File: config.mk
export PLATFORM = ihp-sg13g2
export DESIGN_NAME = uart_receiver_flat
export DESIGN_NICKNAME = d
export VERILOG_FILES = /design/src/rtl/uart_receiver_if.sv /design/src/rtl/uart_receiver.sv /design/src/flat_wrapper.sv
export SDC_FILE = /design/constraint.sdc
export NUM_CORES = 1
export LEC_CHECK = 0
export BUFFER_PORTS_ARGS = -buffer_cell sg13g2_buf_2
export CORE_ASPECT_RATIO = 1.2
export CORE_MARGIN = 20
export CORE_UTILIZATION = 45
export CTS_BUF_LIST = sg13g2_buf_8
export DETAILED_ROUTE_END_ITERATION = 8
export HOLD_SLACK_MARGIN = 0.12
export PLACE_DENSITY_LB_ADDON = 0.25
export SLEW_MARGIN = 20
export SYNTH_ARGS = -nofsm -noshare
export SYNTH_HDL_FRONTEND = slang
export SYNTH_SLANG_ARGS = --single-unit
File: constraint.sdc
create_clock -name clock -period 2.2 [get_ports clock]
set_clock_uncertainty 0.2 [all_clocks]
set_input_delay 0.22 -clock clock [delete_from_list [all_inputs] [get_ports clock]]
set_output_delay 0.22 -clock clock [all_outputs]
set_load 0.02 [all_outputs]
File: src/rtl/uart_receiver_if.sv
// Signal bundle between the UART receiver and its user.
// The receiver takes the slave modport; the line driver/consumer takes master.
interface uart_receiver_if;
    logic       rx_serial;
    logic [7:0] received_data;
    logic       data_valid;
    logic       is_receiving;
    logic       framing_error;
    logic       parity_error;

    modport master (
        output rx_serial,
        input  received_data,
        input  data_valid,
        input  is_receiving,
        input  framing_error,
        input  parity_error
    );

    modport slave (
        input  rx_serial,
        output received_data,
        output data_valid,
        output is_receiving,
        output framing_error,
        output parity_error
    );
endinterface

File: src/rtl/uart_receiver.sv
// UART receiver, 8N1 (8E1/8O1 when UART_RX_PARITY_EN is defined), mid-bit sampling.
// Strobes data_valid / framing_error / parity_error are registered one-cycle pulses.
module uart_receiver #(
    parameter int unsigned CLOCKS_PER_BIT = 87,
    parameter bit          PARITY_ODD     = 1'b0
) (
    input logic            clock,
    input logic            reset_n,
    uart_receiver_if.slave bus
);

    localparam int unsigned CntW = (CLOCKS_PER_BIT > 1) ? $clog2(CLOCKS_PER_BIT) : 1;
    localparam logic [CntW-1:0] BitEnd  = CntW'(CLOCKS_PER_BIT - 1);
    localparam logic [CntW-1:0] HalfEnd = CntW'((CLOCKS_PER_BIT - 1) / 2);

    typedef enum logic [2:0] {
        StIdle,
        StStart,
        StData,
`ifdef UART_RX_PARITY_EN
        StParity,
`endif
        StStop,
        StCleanup
    } state_e;

    state_e          state_q, state_d;
    logic [CntW-1:0] cnt_q, cnt_d;
    logic [2:0]      bit_idx_q, bit_idx_d;
    logic [7:0]      shift_q, shift_d;
    logic [7:0]      data_q, data_d;
    logic            valid_q, valid_d;
    logic            ferr_q, ferr_d;
    logic            busy_q, busy_d;
    logic            armed_q, armed_d;
    logic            rx_meta_q, rx_sync_q;
`ifdef UART_RX_PARITY_EN
    logic            perr_q, perr_d;
    logic            par_mis_q, par_mis_d;
`endif

    always_ff @(posedge clock or negedge reset_n) begin
        if (!reset_n) begin
            rx_meta_q <= 1'b1;
            rx_sync_q <= 1'b1;
        end else begin
            rx_meta_q <= bus.rx_serial;
            rx_sync_q <= rx_meta_q;
        end
    end

    always_ff @(posedge clock or negedge reset_n) begin
        if (!reset_n) begin
            state_q   <= StIdle;
            cnt_q     <= '0;
            bit_idx_q <= 3'd0;
            shift_q   <= 8'h00;
            data_q    <= 8'h00;
            valid_q   <= 1'b0;
            ferr_q    <= 1'b0;
            busy_q    <= 1'b0;
            armed_q   <= 1'b1;
`ifdef UART_RX_PARITY_EN
            perr_q    <= 1'b0;
            par_mis_q <= 1'b0;
`endif
        end else begin
            state_q   <= state_d;
            cnt_q     <= cnt_d;
            bit_idx_q <= bit_idx_d;
            shift_q   <= shift_d;
            data_q    <= data_d;
            valid_q   <= valid_d;
            ferr_q    <= ferr_d;
            busy_q    <= busy_d;
            armed_q   <= armed_d;
`ifdef UART_RX_PARITY_EN
            perr_q    <= perr_d;
            par_mis_q <= par_mis_d;
`endif
        end
    end

    always_comb begin
        state_d   = state_q;
        cnt_d     = cnt_q;
        bit_idx_d = bit_idx_q;
        shift_d   = shift_q;
        data_d    = data_q;
        valid_d   = 1'b0;
        ferr_d    = 1'b0;
        busy_d    = busy_q;
        // A break leaves the line low; only a seen-high line re-arms start detection.
        armed_d   = armed_q | rx_sync_q;
`ifdef UART_RX_PARITY_EN
        perr_d    = 1'b0;
        par_mis_d = par_mis_q;
`endif

        case (state_q)
            StIdle: begin
                cnt_d     = '0;
                bit_idx_d = 3'd0;
                busy_d    = 1'b0;
`ifdef UART_RX_PARITY_EN
                par_mis_d = 1'b0;
`endif
                if (armed_q && !rx_sync_q) begin
                    state_d = StStart;
                    busy_d  = 1'b1;
                end
            end

            StStart: begin
                if (cnt_q == HalfEnd) begin
                    cnt_d = '0;
                    if (!rx_sync_q) begin
                        state_d = StData;
                    end else begin
                        state_d = StIdle;
                        busy_d  = 1'b0;
                    end
                end else begin
                    cnt_d = cnt_q + CntW'(1);
                end
            end

            StData: begin
                if (cnt_q == BitEnd) begin
                    cnt_d              = '0;
                    shift_d[bit_idx_q] = rx_sync_q;
                    if (bit_idx_q == 3'd7) begin
`ifdef UART_RX_PARITY_EN
                        state_d = StParity;
`else
                        state_d = StStop;
`endif
                    end else begin
                        bit_idx_d = bit_idx_q + 3'd1;
                    end
                end else begin
                    cnt_d = cnt_q + CntW'(1);
                end
            end

`ifdef UART_RX_PARITY_EN
            StParity: begin
                if (cnt_q == BitEnd) begin
                    cnt_d     = '0;
                    par_mis_d = rx_sync_q ^ (^shift_q) ^ PARITY_ODD;
                    state_d   = StStop;
                end else begin
                    cnt_d = cnt_q + CntW'(1);
                end
            end
`endif

            StStop: begin
                if (cnt_q == BitEnd) begin
                    cnt_d   = '0;
                    state_d = StCleanup;
                    if (!rx_sync_q) begin
                        ferr_d  = 1'b1;
                        armed_d = 1'b0;
                    end
`ifdef UART_RX_PARITY_EN
                    else if (par_mis_q) begin
                        perr_d = 1'b1;
                    end
`endif
                    else begin
                        valid_d = 1'b1;
                        data_d  = shift_q;
                    end
                end else begin
                    cnt_d = cnt_q + CntW'(1);
                end
            end

            StCleanup: begin
                busy_d  = 1'b0;
                state_d = StIdle;
            end

            default: begin
                state_d = StIdle;
                cnt_d   = '0;
                busy_d  = 1'b0;
            end
        endcase
    end

    assign bus.received_data = data_q;
    assign bus.data_valid    = valid_q;
    assign bus.framing_error = ferr_q;
    assign bus.is_receiving  = busy_q;
`ifdef UART_RX_PARITY_EN
    assign bus.parity_error  = perr_q;
`else
    assign bus.parity_error  = 1'b0 & PARITY_ODD;
`endif

endmodule
File: src/flat_wrapper.sv
// flat-port wrapper written by rule: the top's interface ports become plain ports
module uart_receiver_flat 
#(
    parameter int unsigned CLOCKS_PER_BIT = 87,
    parameter bit          PARITY_ODD     = 1'b0
)
  (clock, reset_n, bus_rx_serial, bus_received_data, bus_data_valid, bus_is_receiving, bus_framing_error, bus_parity_error);
  uart_receiver_if bus_i ();
  input logic clock;
  input logic reset_n;
  input wire logic [$bits(bus_i.rx_serial)-1:0] bus_rx_serial;
  output wire logic [$bits(bus_i.received_data)-1:0] bus_received_data;
  output wire logic [$bits(bus_i.data_valid)-1:0] bus_data_valid;
  output wire logic [$bits(bus_i.is_receiving)-1:0] bus_is_receiving;
  output wire logic [$bits(bus_i.framing_error)-1:0] bus_framing_error;
  output wire logic [$bits(bus_i.parity_error)-1:0] bus_parity_error;
  assign bus_i.rx_serial = bus_rx_serial;
  assign bus_received_data = bus_i.received_data;
  assign bus_data_valid = bus_i.data_valid;
  assign bus_is_receiving = bus_i.is_receiving;
  assign bus_framing_error = bus_i.framing_error;
  assign bus_parity_error = bus_i.parity_error;
  uart_receiver #(.CLOCKS_PER_BIT(CLOCKS_PER_BIT), .PARITY_ODD(PARITY_ODD)) u_core (.clock(clock), .reset_n(reset_n), .bus(bus_i));
endmodule
Yosys cells after proc, flatten, opt, wreduce, memory -nomap -nowiden
Cells that the tools add are included.
Word-level totals
  bits in registers: 35
  input port bits: 3
  logic and storage cells: 71
Operators by class
  reductions and logical operators: 11
  bitwise logic cells: 2
  add/sub/neg operators: 2
  equality and inequality tests: 14
  muxes and demuxes: 29
  magnitude comparators: 2
Operator list (number)
  $mux 3: 7
  $pmux 7 s3: 1
  $mux 7: 2
  $mux 1: 13
  $ne 2x1->1 const B: 6
  $pmux 3 s4: 1
  $reduce_and 3->1: 3
  $bwmux 8: 1
  $add 7x1->7 const B: 1
  $eq 7x6->1 const B: 1
  $eq 7x7->1 const B: 1
  $eq 3x2->1 const B: 2
  $eq 3x3->1 const B: 2
  $pmux 3 s2: 1
  $reduce_and 5->1: 1
  $lt 3x4->1 const B: 1
  $add 3x1->3 const B: 1
  $demux 1 s3: 1
  $eq 3x1->1 const B: 1
  $ge 3x1->1 const B: 1
  $logic_not 3->1: 1
  $pmux 1 s3: 1
  $logic_and 1x1->1: 2
  $mux 2: 1
  7 further kinds: 7

Depth between registers and ports, before layout
Gate-level depths: netlist of run 1.
  word-level depth: 5
  mapped depth: 6
  mapped depth without buffers: 5

Least setup slack after synthesis of run 1
No wires, ideal clock.
  kind: register to register
  start point: register u_core.state_q[1]
  end point: register u_core.shift_q[3]
  cell stages (with the launch flop): 6
  arrival: 0.943 ns
  path slack: 0.935 ns
  library setup time: 0.122 ns
  period minus slack after synthesis: 1.265 ns
  cell sequence: dfrbpq_1 > nor2b_2 > and2_1 > nand3_1 > nor2_1 > mux2_1
Between the ends
  longest elaborated chain between the ends: 2
Ends and longest elaborated chain
  start, declared: line uart_receiver.sv:27  | state_e state_q, state_d;
  start signal, assigned: line uart_receiver.sv:54  | state_q <= StIdle;
  start signal, assigned: line uart_receiver.sv:68  | state_q <= state_d;
  $eq 3x2->1: line uart_receiver.sv:100  | case (state_q)
  $reduce_and 2->1 (no line)
  end signal, assigned: line uart_receiver.sv:71  | shift_q <= shift_d;
  end, declared: line uart_receiver.sv:30  | logic [7:0] shift_q, shift_d;
No other way between the ends.
A chain may end at the register's enable or synchronous reset.

Worst setup path after layout of run 1
  start point: register u_core.cnt_q[1]
  end point: register u_core.data_q[0], in the netlist u_core.bus.received_data[0]
Between the ends
  longest elaborated chain between the ends: 2
Ends and longest elaborated chain
  start, declared: line uart_receiver.sv:28  | logic [CntW-1:0] cnt_q, cnt_d;
  start signal, assigned: line uart_receiver.sv:69  | cnt_q <= cnt_d;
  $eq 7x7->1: line uart_receiver.sv:159  | if (cnt_q == BitEnd) begin
  $reduce_and 3->1 (no line)
  end signal, assigned: line uart_receiver.sv:72  | data_q <= data_d;
  end, declared: line uart_receiver.sv:31  | logic [7:0] data_q, data_d;
No other way between the ends.

==> reports/metrics.cfg, run 1 <==
[placed_design]
numPortBuffers=13
gp_congestion=0.4795
pre_cts_ws_ps=470.1
dp_hpwl_mm=3.463

[layout]
antennaDiodeCount=0
final_nets=197
multi_input_area_mm2=0.001159
syn_to_final_growth_pct=20.33
regArea_mm2=0.001715
drive_gt1_frac=0.1472
fillers=319

[global_route]
grt-ovfl-total=0
grt_pass1_vias=1224
grtUsageTotal=0.04986
grt_pass1_wl_mm=7.696
grt_max_degree=9
grt_antenna_before_repair=0

[power_and_ir_drop]
switching_share=0.2316
clkPwrFrac=0.263
p_leak_nw=182.7
peakVddDrop_mv=4.071
p_int_w=0.001407
switching_power_w=0.0004242
pwr-share-seq=0.565
p_per_area_mw_per_mm2=509.1
combPwrFrac=0.172

[yosys]
yosysWarnings=1
synth_seq_cells=35
yosysSeqAreaShare=0.5734
synth.most_common_cell=dfrbpq_1
synth.top_cells.by_area=dfrbpq_1 57%, mux2_1 11%, nand2_1 3.4%
synth_cells=151
ys_types=29
syn_nets=154
ys.flop_type=dfrbpq_1
ys_top_cells_by_count=35 x dfrbpq_1, 18 x mux2_1, 14 x nand2_1
synth_top_area_cell=dfrbpq_1
syn_area_mm2=0.002990
yosysTopAreaCellShare=0.5734
syn_avg_cell_area_um2=19.80

[timing]
setup_tns_ps=0
fmax_mhz=512.1
drv_slew=0
final-setup-viol-count=0
final.min_clock_period_ps=1953
slew_headroom=0.9009
grt_setup_unrepaired=no
hold_viol_final=0
fin_ws_ps=247.2
hold_ws_ps=117.6
drv_fanout=0
fin_crit_sh=0.8876
max_slew.worst_pin.slew_ps=248.4

[die]
io_pins=15
die-area_mm2=0.01479
fp.dieW_um=114.4
core_mm2=0.006147
die_h_um=129.3
rows=22
n_tap_cell=0
initial_utilization=0.4864

[run_status]
status=finished clean

[critical_path]
critPathLaunchType=flip-flop
path_class=flip-flop to flip-flop
cp.arrival_ps=1800
critPathRequiredTime_ps=2050
crit_fanout=6
setup.worst_path.end_class=flip-flop

[clock_tree]
cts-htree-levels=3
numClockSinks=35
clk_latency_ps=170
cts_made_buffers=9
cts_root_buf=buf_8
cts_tree=built
path_clk_slew_ps=30
cts.path.max_buffers=2

[routing]
routed-wl-metal3_mm=1.878
drt-pass1-iter-count=4
first_iter_violations=55
wl_metal2_mm=2.831
drt_wl_total_mm=4.822
via_count=1222
wl_per_cell_um=24.48
metal4_wirelength_um=112
drtAntennaViolNets=0
viasPerCell=6.203
drc=0

[job]
cap_violations=0

[hold_path]
hold_path_class=flip-flop to flip-flop

[layer usage]
| layer | global-route usage | up-vias | part of all wire |
|---|---|---|---|
| Metal1 | - | 647 | - |
| Metal2 | 0.1359 | 548 | 0.59 |
| Metal3 | 0.07146 | 27 | 0.39 |
| Metal4 | 0 | 0 | 0.023 |
| Metal5 | 0 | - | 0 |
[path summary, 6_finish.rpt]
path                                               start                                       to  slack [ps]  depth (start not counted)
max reg2reg                  u_core.cnt_q[1]$_DFFE_PN0N_  u_core.bus.received_data[0]$_DFFE_PN0P_         250                          6
max                          u_core.cnt_q[1]$_DFFE_PN0N_  u_core.bus.received_data[0]$_DFFE_PN0P_         250                          6
min                        u_core.shift_q[7]$_DFFE_PN0P_            u_core.shift_q[7]$_DFFE_PN0P_         120                          1
max in group asynchronous                        reset_n            u_core.shift_q[5]$_DFFE_PN0P_         830                          4
min in group asynchronous                        reset_n      u_core.bus.is_receiving$_DFFE_PN0P_         450                          2
min reg2reg                u_core.shift_q[7]$_DFFE_PN0P_            u_core.shift_q[7]$_DFFE_PN0P_         120                          1
[layout make-up]
type                       count  share of cell area
clock buffer                   9             0.05900
clock inverter                 5            0.007564
tie                            1            0.002017
sequential                    35              0.4766
inverter                       9             0.01362
multi-input combinational    101              0.3222
timing repair buffer          37              0.1190
[power by group through the flow]
stage	Clock, W	Combinational, W	Sequential [W]
floorplan	0	0.000242	0.00103
finish	0.000482	0.000314	0.00104
detailed placement	0	0.000297	0.00104
global placement	0	0.000289	0.00104
CTS	0.000491	0.000313	0.00103
global route	0.000519	0.000344	0.00104
[metrics by stage]
stage          instance area [um2]  std cells  power (W)  utilization
2_1_floorplan                 2990        151   0.001270            -
3_3_place_gp                  3106        168   0.001325       0.5053
3_5_place_dp                  3106        168   0.001338       0.5053
4_1_cts                       3591        197   0.001836       0.5841
5_1_grt                       3598        197   0.001905       0.5853
6_report                      3598        197   0.001832       0.5853
[repair_timing]
action,4_1_cts,5_1_grt
endpoints found under the setup margin,0,2
endpoints found under the hold margin,13,0
hold buffers,15,0
resized for setup,0,1
setup buffers,0,0
[placed cells by master, fill, tap and decap left out, types with 2 or more instances in the layout]
| cell | count |
|---|---|
| a21o_1 | 2 |
| a21oi_1 | 9 |
| a21oi_2 | 2 |
| a22oi_1 | 3 |
| and2_1 | 3 |
| buf_1 | 9 |
| buf_2 | 13 |
| buf_8 | 9 |
| dfrbpq_1 | 35 |
| dlygate4sd3_1 | 15 |
| inv_1 | 14 |
| mux2_1 | 18 |
| nand2_1 | 14 |
| nand2b_1 | 2 |
| nand3_1 | 4 |
| nand3b_1 | 2 |
| nand4_1 | 5 |
| nor2_1 | 13 |
| nor3_1 | 2 |
| nor4_1 | 2 |
| nor4_2 | 3 |
| o21ai_1 | 7 |
| or4_1 | 2 |
| xor2_1 | 2 |
[registers in the layout, summed over array words and instances, names as in the netlist]
signal                    flops
u_core.bus.data_valid         1
u_core.armed_q                1
u_core.bit_idx_q              3
u_core.bus.framing_error      1
u_core.rx_sync_q              1
u_core.bus.received_data      8
u_core.cnt_q                  7
u_core.rx_meta_q              1
u_core.shift_q                8
u_core.state_q                3
u_core.bus.is_receiving       1
[critical path, stage by stage, from the launching register on]
cell	delay, ps
dfrbpq_1	240
nand3b_1	130
or4_1	270
nor3_2	220
buf_1	210
mux2_1	190
dlygate4sd3_1	370
[cell families (layout without fill, tap and decap cells)]
kind of cell,after synthesis,count (layout),share of synthesized area
buffers and inverters,14,60,0.03884
AOI/OAI and AO/OA,24,24,0.08249
other,1,1,0.002427
xor gates and xnor gates,3,3,0.01456
DFF,35,35,0.5734
muxes,18,18,0.1092
and+or+nand+nor,56,56,0.1790
Power figures use the tool's default switching activity.
==> run 2: changes to the inputs <==
--- a/config.mk
+++ b/config.mk
@@ -13,6 +13,7 @@
 export DETAILED_ROUTE_END_ITERATION = 8
 export HOLD_SLACK_MARGIN = 0.12
 export PLACE_DENSITY_LB_ADDON = 0.25
+export SETUP_SLACK_MARGIN = 0.5
 export SLEW_MARGIN = 20
 export SYNTH_ARGS = -nofsm -noshare
 export SYNTH_HDL_FRONTEND = slang
==> constraint.sdc (replaced) <==
create_clock -name clock -period 2 [get_ports clock]
set_clock_uncertainty 0.2 [all_clocks]
set_input_delay 0.2 -clock clock [delete_from_list [all_inputs] [get_ports clock]]
set_output_delay 0.2 -clock clock [all_outputs]
set_load 0.01 [all_outputs]
==> reports/metrics.cfg, run 2 (synthesis results as in run 1) <==
[die]
core_mm2=0.006147  ; unchanged
initial_utilization=0.4864  ; unchanged
io_pins=15  ; unchanged
die_h_um=129.3  ; unchanged
rows=22  ; unchanged
fp.dieW_um=114.4  ; unchanged
n_tap_cell=0  ; unchanged
die-area_mm2=0.01479  ; unchanged

[run_status]
status=finished clean

[global_route]
grt_antenna_before_repair=0  ; unchanged
grt_max_degree=9  ; unchanged
grt_pass1_wl_mm=7.610  ; -1.1%
grt_pass1_vias=1216  ; -0.65%
grtUsageTotal=0.04929  ; -0.0005723
grt-ovfl-total=0  ; unchanged

[layout]
drive_gt1_frac=0.1726  ; +0.02538
most-common-layout-cells=33 x dfrbpq_1, 18 x mux2_1, 15 x buf_2, 14 x inv_1, 14 x nand2_1
final_nets=197  ; unchanged
antennaDiodeCount=0  ; unchanged
fin_util=0.5773  ; -0.007969
regArea_mm2=0.001718  ; +0.21%
multi_input_area_mm2=0.001159  ; unchanged
syn_to_final_growth_pct=18.69
fillers=332  ; +4.1%
final_common_cell=dfrbpq_1

[routing]
drt-pass1-iter-count=4  ; unchanged
drt_wl_total_mm=4.782  ; -0.83%
wl_per_cell_um=24.27  ; -0.83%
via_count=1243  ; +1.7%
drtAntennaViolNets=0  ; unchanged
metal4_wirelength_um=145  ; +29%
first_iter_violations=81  ; +47%
wl_metal2_mm=2.775  ; -2.0%
drc=0  ; unchanged
viasPerCell=6.310  ; +1.7%
routed-wl-metal3_mm=1.861  ; -0.91%

[clock_tree]
cts_made_buffers=9  ; unchanged
cts_tree=built
clk_latency_ps=170  ; about the same
numClockSinks=35  ; unchanged
cts_root_buf=buf_8
cts.path.max_buffers=2  ; unchanged
cts-htree-levels=3  ; unchanged
path_clk_slew_ps=30  ; about the same

[hold_path]
hold_path_class=flip-flop to flip-flop

[timing]
grt_setup_unrepaired=yes
max_slew.worst_pin.slew_ps=217.8  ; -30.60 ps
final-setup-viol-count=0  ; unchanged
setup_tns_ps=0  ; unchanged
final.min_clock_period_ps=1458  ; -494.7 ps
drv_fanout=0  ; unchanged
drv_slew=0  ; unchanged
slew_headroom=0.9131  ; +0.01221
fmax_mhz=685.8  ; +34%
hold_viol_final=0  ; unchanged
fin_crit_sh=0.7291  ; -0.1586

[job]
cap_violations=0  ; unchanged

[critical_path]
critPathLaunchType=flip-flop
crit_slowest_cell=dfrbpq_1
cp_top_family=simple AND/OR/NAND/NOR gates
slowest_delay_ps=260  ; -110 ps
crit_buf_inv=1  ; -1
crit_fanout=8  ; +2
setup.worst_path.end_class=flip-flop
critical_path.cell_chain=nor2b_2 -> and2_1 -> nand3_1 -> buf_1 -> nor2_1 -> mux2_1
critPathRequiredTime_ps=1850  ; -200 ps
path_class=flip-flop to flip-flop
cp.arrival_ps=1310  ; -490 ps

[power_and_ir_drop]
peakVddDrop_mv=3.039  ; -25%
p_per_area_mw_per_mm2=567.8  ; +12%
p_leak_nw=181.9  ; -0.42%

[placed_design]
numPortBuffers=13  ; unchanged
gp_congestion=0.4805  ; +0.21%
dp_hpwl_mm=3.549  ; +2.5%

[run 2: cell types whose count changed in the layout (fill, tap and decap cells not counted), sizes merged]
cell and delta:
buf +7, dlygate4sd3 -7
[run 2: where the power goes]
group	internal [W]	switching [W]	total (W)
combinational	0.000147	0.000205	0.000352
sequential	0.00107	0.0000647	0.00114
clock	0.000337	0.000188	0.000525
[run 2: final cells by class]
type | instances | area share
clock buffer | 9 | 0.05982
clock inverter | 5 | 0.007669
inverter | 9 | 0.01380
multi-input combinational | 101 | 0.3267
sequential | 35 | 0.4842
tie | 1 | 0.002045
timing repair buffer | 37 | 0.1058
[run 2: path summary, 6_finish.rpt]
| path | endpoint | cells past startpoint | slack [ps] | from |
|---|---|---|---|---|
| setup / recovery | u_core.shift_q[7]$_DFFE_PN0P_ | 6 | 540 | u_core.state_q[1]$_DFFE_PN0P_ |
| max in group asynchronous | u_core.bus.received_data[2]$_DFFE_PN0P_ | 4 | 710 | reset_n |
| hold / removal | u_core.bus.received_data[2]$_DFFE_PN0P_ | 1 | 120 | u_core.bus.received_data[2]$_DFFE_PN0P_ |
| min in group asynchronous | u_core.shift_q[1]$_DFFE_PN0P_ | 2 | 410 | reset_n |
| setup reg to reg | u_core.shift_q[7]$_DFFE_PN0P_ | 6 | 540 | u_core.state_q[1]$_DFFE_PN0P_ |
| hold reg to reg | u_core.bus.received_data[2]$_DFFE_PN0P_ | 1 | 120 | u_core.bus.received_data[2]$_DFFE_PN0P_ |
[run 2: per-layer routing]
| metal | share of wire | up-vias | global-route usage |
|---|---|---|---|
| Metal4 | 0.030 | 0 | 0 |
| Metal2 | 0.58 | 560 | 0.1363 |
| Metal5 | 0 | - | 0 |
| Metal3 | 0.39 | 37 | 0.06921 |
| Metal1 | - | 646 | - |
[run 2: timing repair]
item                                   CTS  global route
hold buffers                             8             0
pin swaps                                0             3
endpoints found under the hold margin    9             0
setup buffers                            0             5
setup endpoints to repair                3            18
resized for setup                        1             6
[run 2: per-stage QoR]
stage | cells | area (um2) | hold slack [ps] | setup WS, ps | total power, W
after CTS | 192 | 3493 | 122.9 | 519.1 | 0.002008
after detailed placement | 170 | 3121 | -13.79 | 489.6 | 0.001465
after global routing | 197 | 3549 | 129.9 | 473.1 | 0.002097
after global placement | 170 | 3121 | -12.77 | 557.1 | 0.001454
final | 197 | 3549 | 118.6 | 541.9 | 0.002015
after floorplan | 151 | 2990 | -16.42 | 735.0 | 0.001394
==> run 3: changes to the inputs <==
==> constraint.sdc (replaced) <==
create_clock -name clock -period 1.4 [get_ports clock]
set_clock_uncertainty 0.2 [all_clocks]
set_input_delay 0.14 -clock clock [delete_from_list [all_inputs] [get_ports clock]]
set_output_delay 0.14 -clock clock [all_outputs]
set_load 0.01 [all_outputs]
==> reports/metrics.cfg, run 3 (synthesis results as in run 1) <==
[clock_tree]
cts.path.max_buffers=2  ; unchanged
cts-htree-levels=3  ; unchanged
cts_root_buf=buf_8
numClockSinks=35  ; unchanged
cts_made_buffers=9  ; unchanged
clk_latency_ps=170  ; about the same
cts_tree=built
path_clk_slew_ps=30  ; about the same

[timing]
fin_crit_sh=0.9161  ; +0.1871
setup_tns_ps=0  ; unchanged
final-setup-viol-count=0  ; unchanged
max_slew.worst_pin.slew_ps=221.0  ; +3.201 ps
fmax_mhz=779.7  ; +14%
hold_viol_final=0  ; unchanged
slew_headroom=0.9118  ; -0.001276
final.min_clock_period_ps=1283  ; -175.5 ps
drv_fanout=0  ; unchanged
drv_slew=0  ; unchanged
grt_setup_unrepaired=yes

[power_and_ir_drop]
p_leak_nw=175.1  ; -3.7%
p_per_area_mw_per_mm2=805.1  ; +42%
peakVddDrop_mv=4.667  ; +54%

[global_route]
grt_pass1_vias=1262  ; +3.8%
grt_antenna_before_repair=0  ; unchanged
grt-ovfl-total=0  ; unchanged
grtUsageTotal=0.05001  ; +0.0007154
grt_pass1_wl_mm=7.833  ; +2.9%
grt_max_degree=9  ; unchanged

[routing]
first_iter_violations=53  ; -35%
wl_per_cell_um=23.48  ; -3.3%
drc=0  ; unchanged
via_count=1272  ; +2.3%
drtAntennaViolNets=0  ; unchanged
drt-pass1-iter-count=4  ; unchanged
viasPerCell=6.086  ; -3.5%
drt_wl_total_mm=4.907  ; +2.6%

[layout]
antennaDiodeCount=0  ; unchanged
final_area_mm2=0.003696  ; +4.1%
drive_gt1_frac=0.2679  ; +0.09535
final_common_cell=dfrbpq_1
final_nets=207  ; +5.1%
fillers=314  ; -5.4%
fin_util=0.6012  ; +0.02391
syn_to_final_growth_pct=23.60
most-common-layout-cells=29 x dfrbpq_1, 23 x buf_1, 18 x mux2_1, 18 x buf_2, 16 x inv_1

[placed_design]
dp_hpwl_mm=3.642  ; +2.6%
gp_congestion=0.4773  ; -0.67%
placed_area_mm2=0.003210  ; +2.8%
numPortBuffers=13  ; unchanged

[die]
die-area_mm2=0.01479  ; unchanged
core_mm2=0.006147  ; unchanged
fp.dieW_um=114.4  ; unchanged
rows=22  ; unchanged
initial_utilization=0.4864  ; unchanged
io_pins=15  ; unchanged
n_tap_cell=0  ; unchanged
die_h_um=129.3  ; unchanged

[critical_path]
crit_fanout=8  ; unchanged
setup.worst_path.end_class=flip-flop
critPathLaunchType=flip-flop
critPathRequiredTime_ps=1250  ; -600 ps
path_class=flip-flop to flip-flop
cp.arrival_ps=1130  ; -180 ps

[run_status]
status=finished clean

[job]
cap_violations=0  ; unchanged

[hold_path]
hold_path_class=flip-flop to flip-flop

-- run 3: cell types whose count changed in the layout (fill, tap and decap cells not counted), moves of 5 or more --
cell,previous run,this run
buf_1,13,23
dlygate4sd3_1,8,2
nor2_1,13,8
nor2_2,0,5
-- run 3: path summary, 6_finish.rpt --
check	start	slack, ps	endpoint	depth (start not counted)
hold reg to reg	u_core.bus.is_receiving$_DFFE_PN0P_	100	u_core.bus.is_receiving$_DFFE_PN0P_	2
min in group asynchronous	reset_n	130	u_core.bit_idx_q[1]$_DFFE_PN0P_	2
setup / recovery	u_core.cnt_q[0]$_DFFE_PN0N_	120	u_core.state_q[0]$_DFFE_PN0P_	5
max in group asynchronous	reset_n	710	u_core.bus.received_data[2]$_DFFE_PN0P_	2
hold / removal	u_core.bus.is_receiving$_DFFE_PN0P_	100	u_core.bus.is_receiving$_DFFE_PN0P_	2
setup reg to reg	u_core.cnt_q[0]$_DFFE_PN0N_	120	u_core.state_q[0]$_DFFE_PN0P_	5
-- run 3: area by class of cell --
type / instances / area [um2] / share of cell area
clock buffer: 9 / 212.3 / 0.05744
clock inverter: 7 / 38.10 / 0.01031
tie: 1 / 7.258 / 0.001964
timing repair buffer: 47 / 439.1 / 0.1188
inverter: 9 / 48.99 / 0.01325
sequential: 35 / 1725 / 0.4669
multi-input combinational: 101 / 1225 / 0.3314
-- run 3: what timing repair did --
item | 4_1_cts | 5_1_grt
setup buffers | 7 | 2
hold buffers | 3 | 0
hold endpoints to repair | 8 | 0
gates resized for setup | 12 | 15
pin swaps | 10 | 13
endpoints found under the setup margin | 33 | 36
-- run 3: report_power, final --
group          switching (W)  internal [W]
clock               0.000268      0.000486
combinational       0.000362      0.000248
sequential         0.0000739       0.00154
total               0.000704       0.00227
-- run 3: critical path, cell delays in order, from the launching register on --
cell	delay (ps)
dfrbpq_2	180
nand3b_1	110
or4_1	220
buf_8	110
a22oi_1	150
mux2_1	200
-- run 3: stage by stage --
step                setup WS, ps  total power [W]  hold WS (ps)  instances
CTS                        108.2         0.002946         105.6        207
global placement           57.43         0.002126        -15.18        181
global route               49.95         0.003105         128.9        209
floorplan                  171.1         0.001999        -16.42        151
finish                     117.4         0.002976         104.1        209
detailed placement         44.61         0.002144        -10.19        181
-- run 3: routing by layer --
| layer | GRT usage | part of all wire | vias up | routed length (um) |
|---|---|---|---|---|
| Metal5 | 0 | 0 | - | 0 |
| Metal4 | 0 | 0.030 | 0 | 146 |
| Metal3 | 0.07397 | 0.39 | 25 | 1922 |
| Metal2 | 0.1333 | 0.58 | 572 | 2838 |
| Metal1 | - | - | 675 | - |
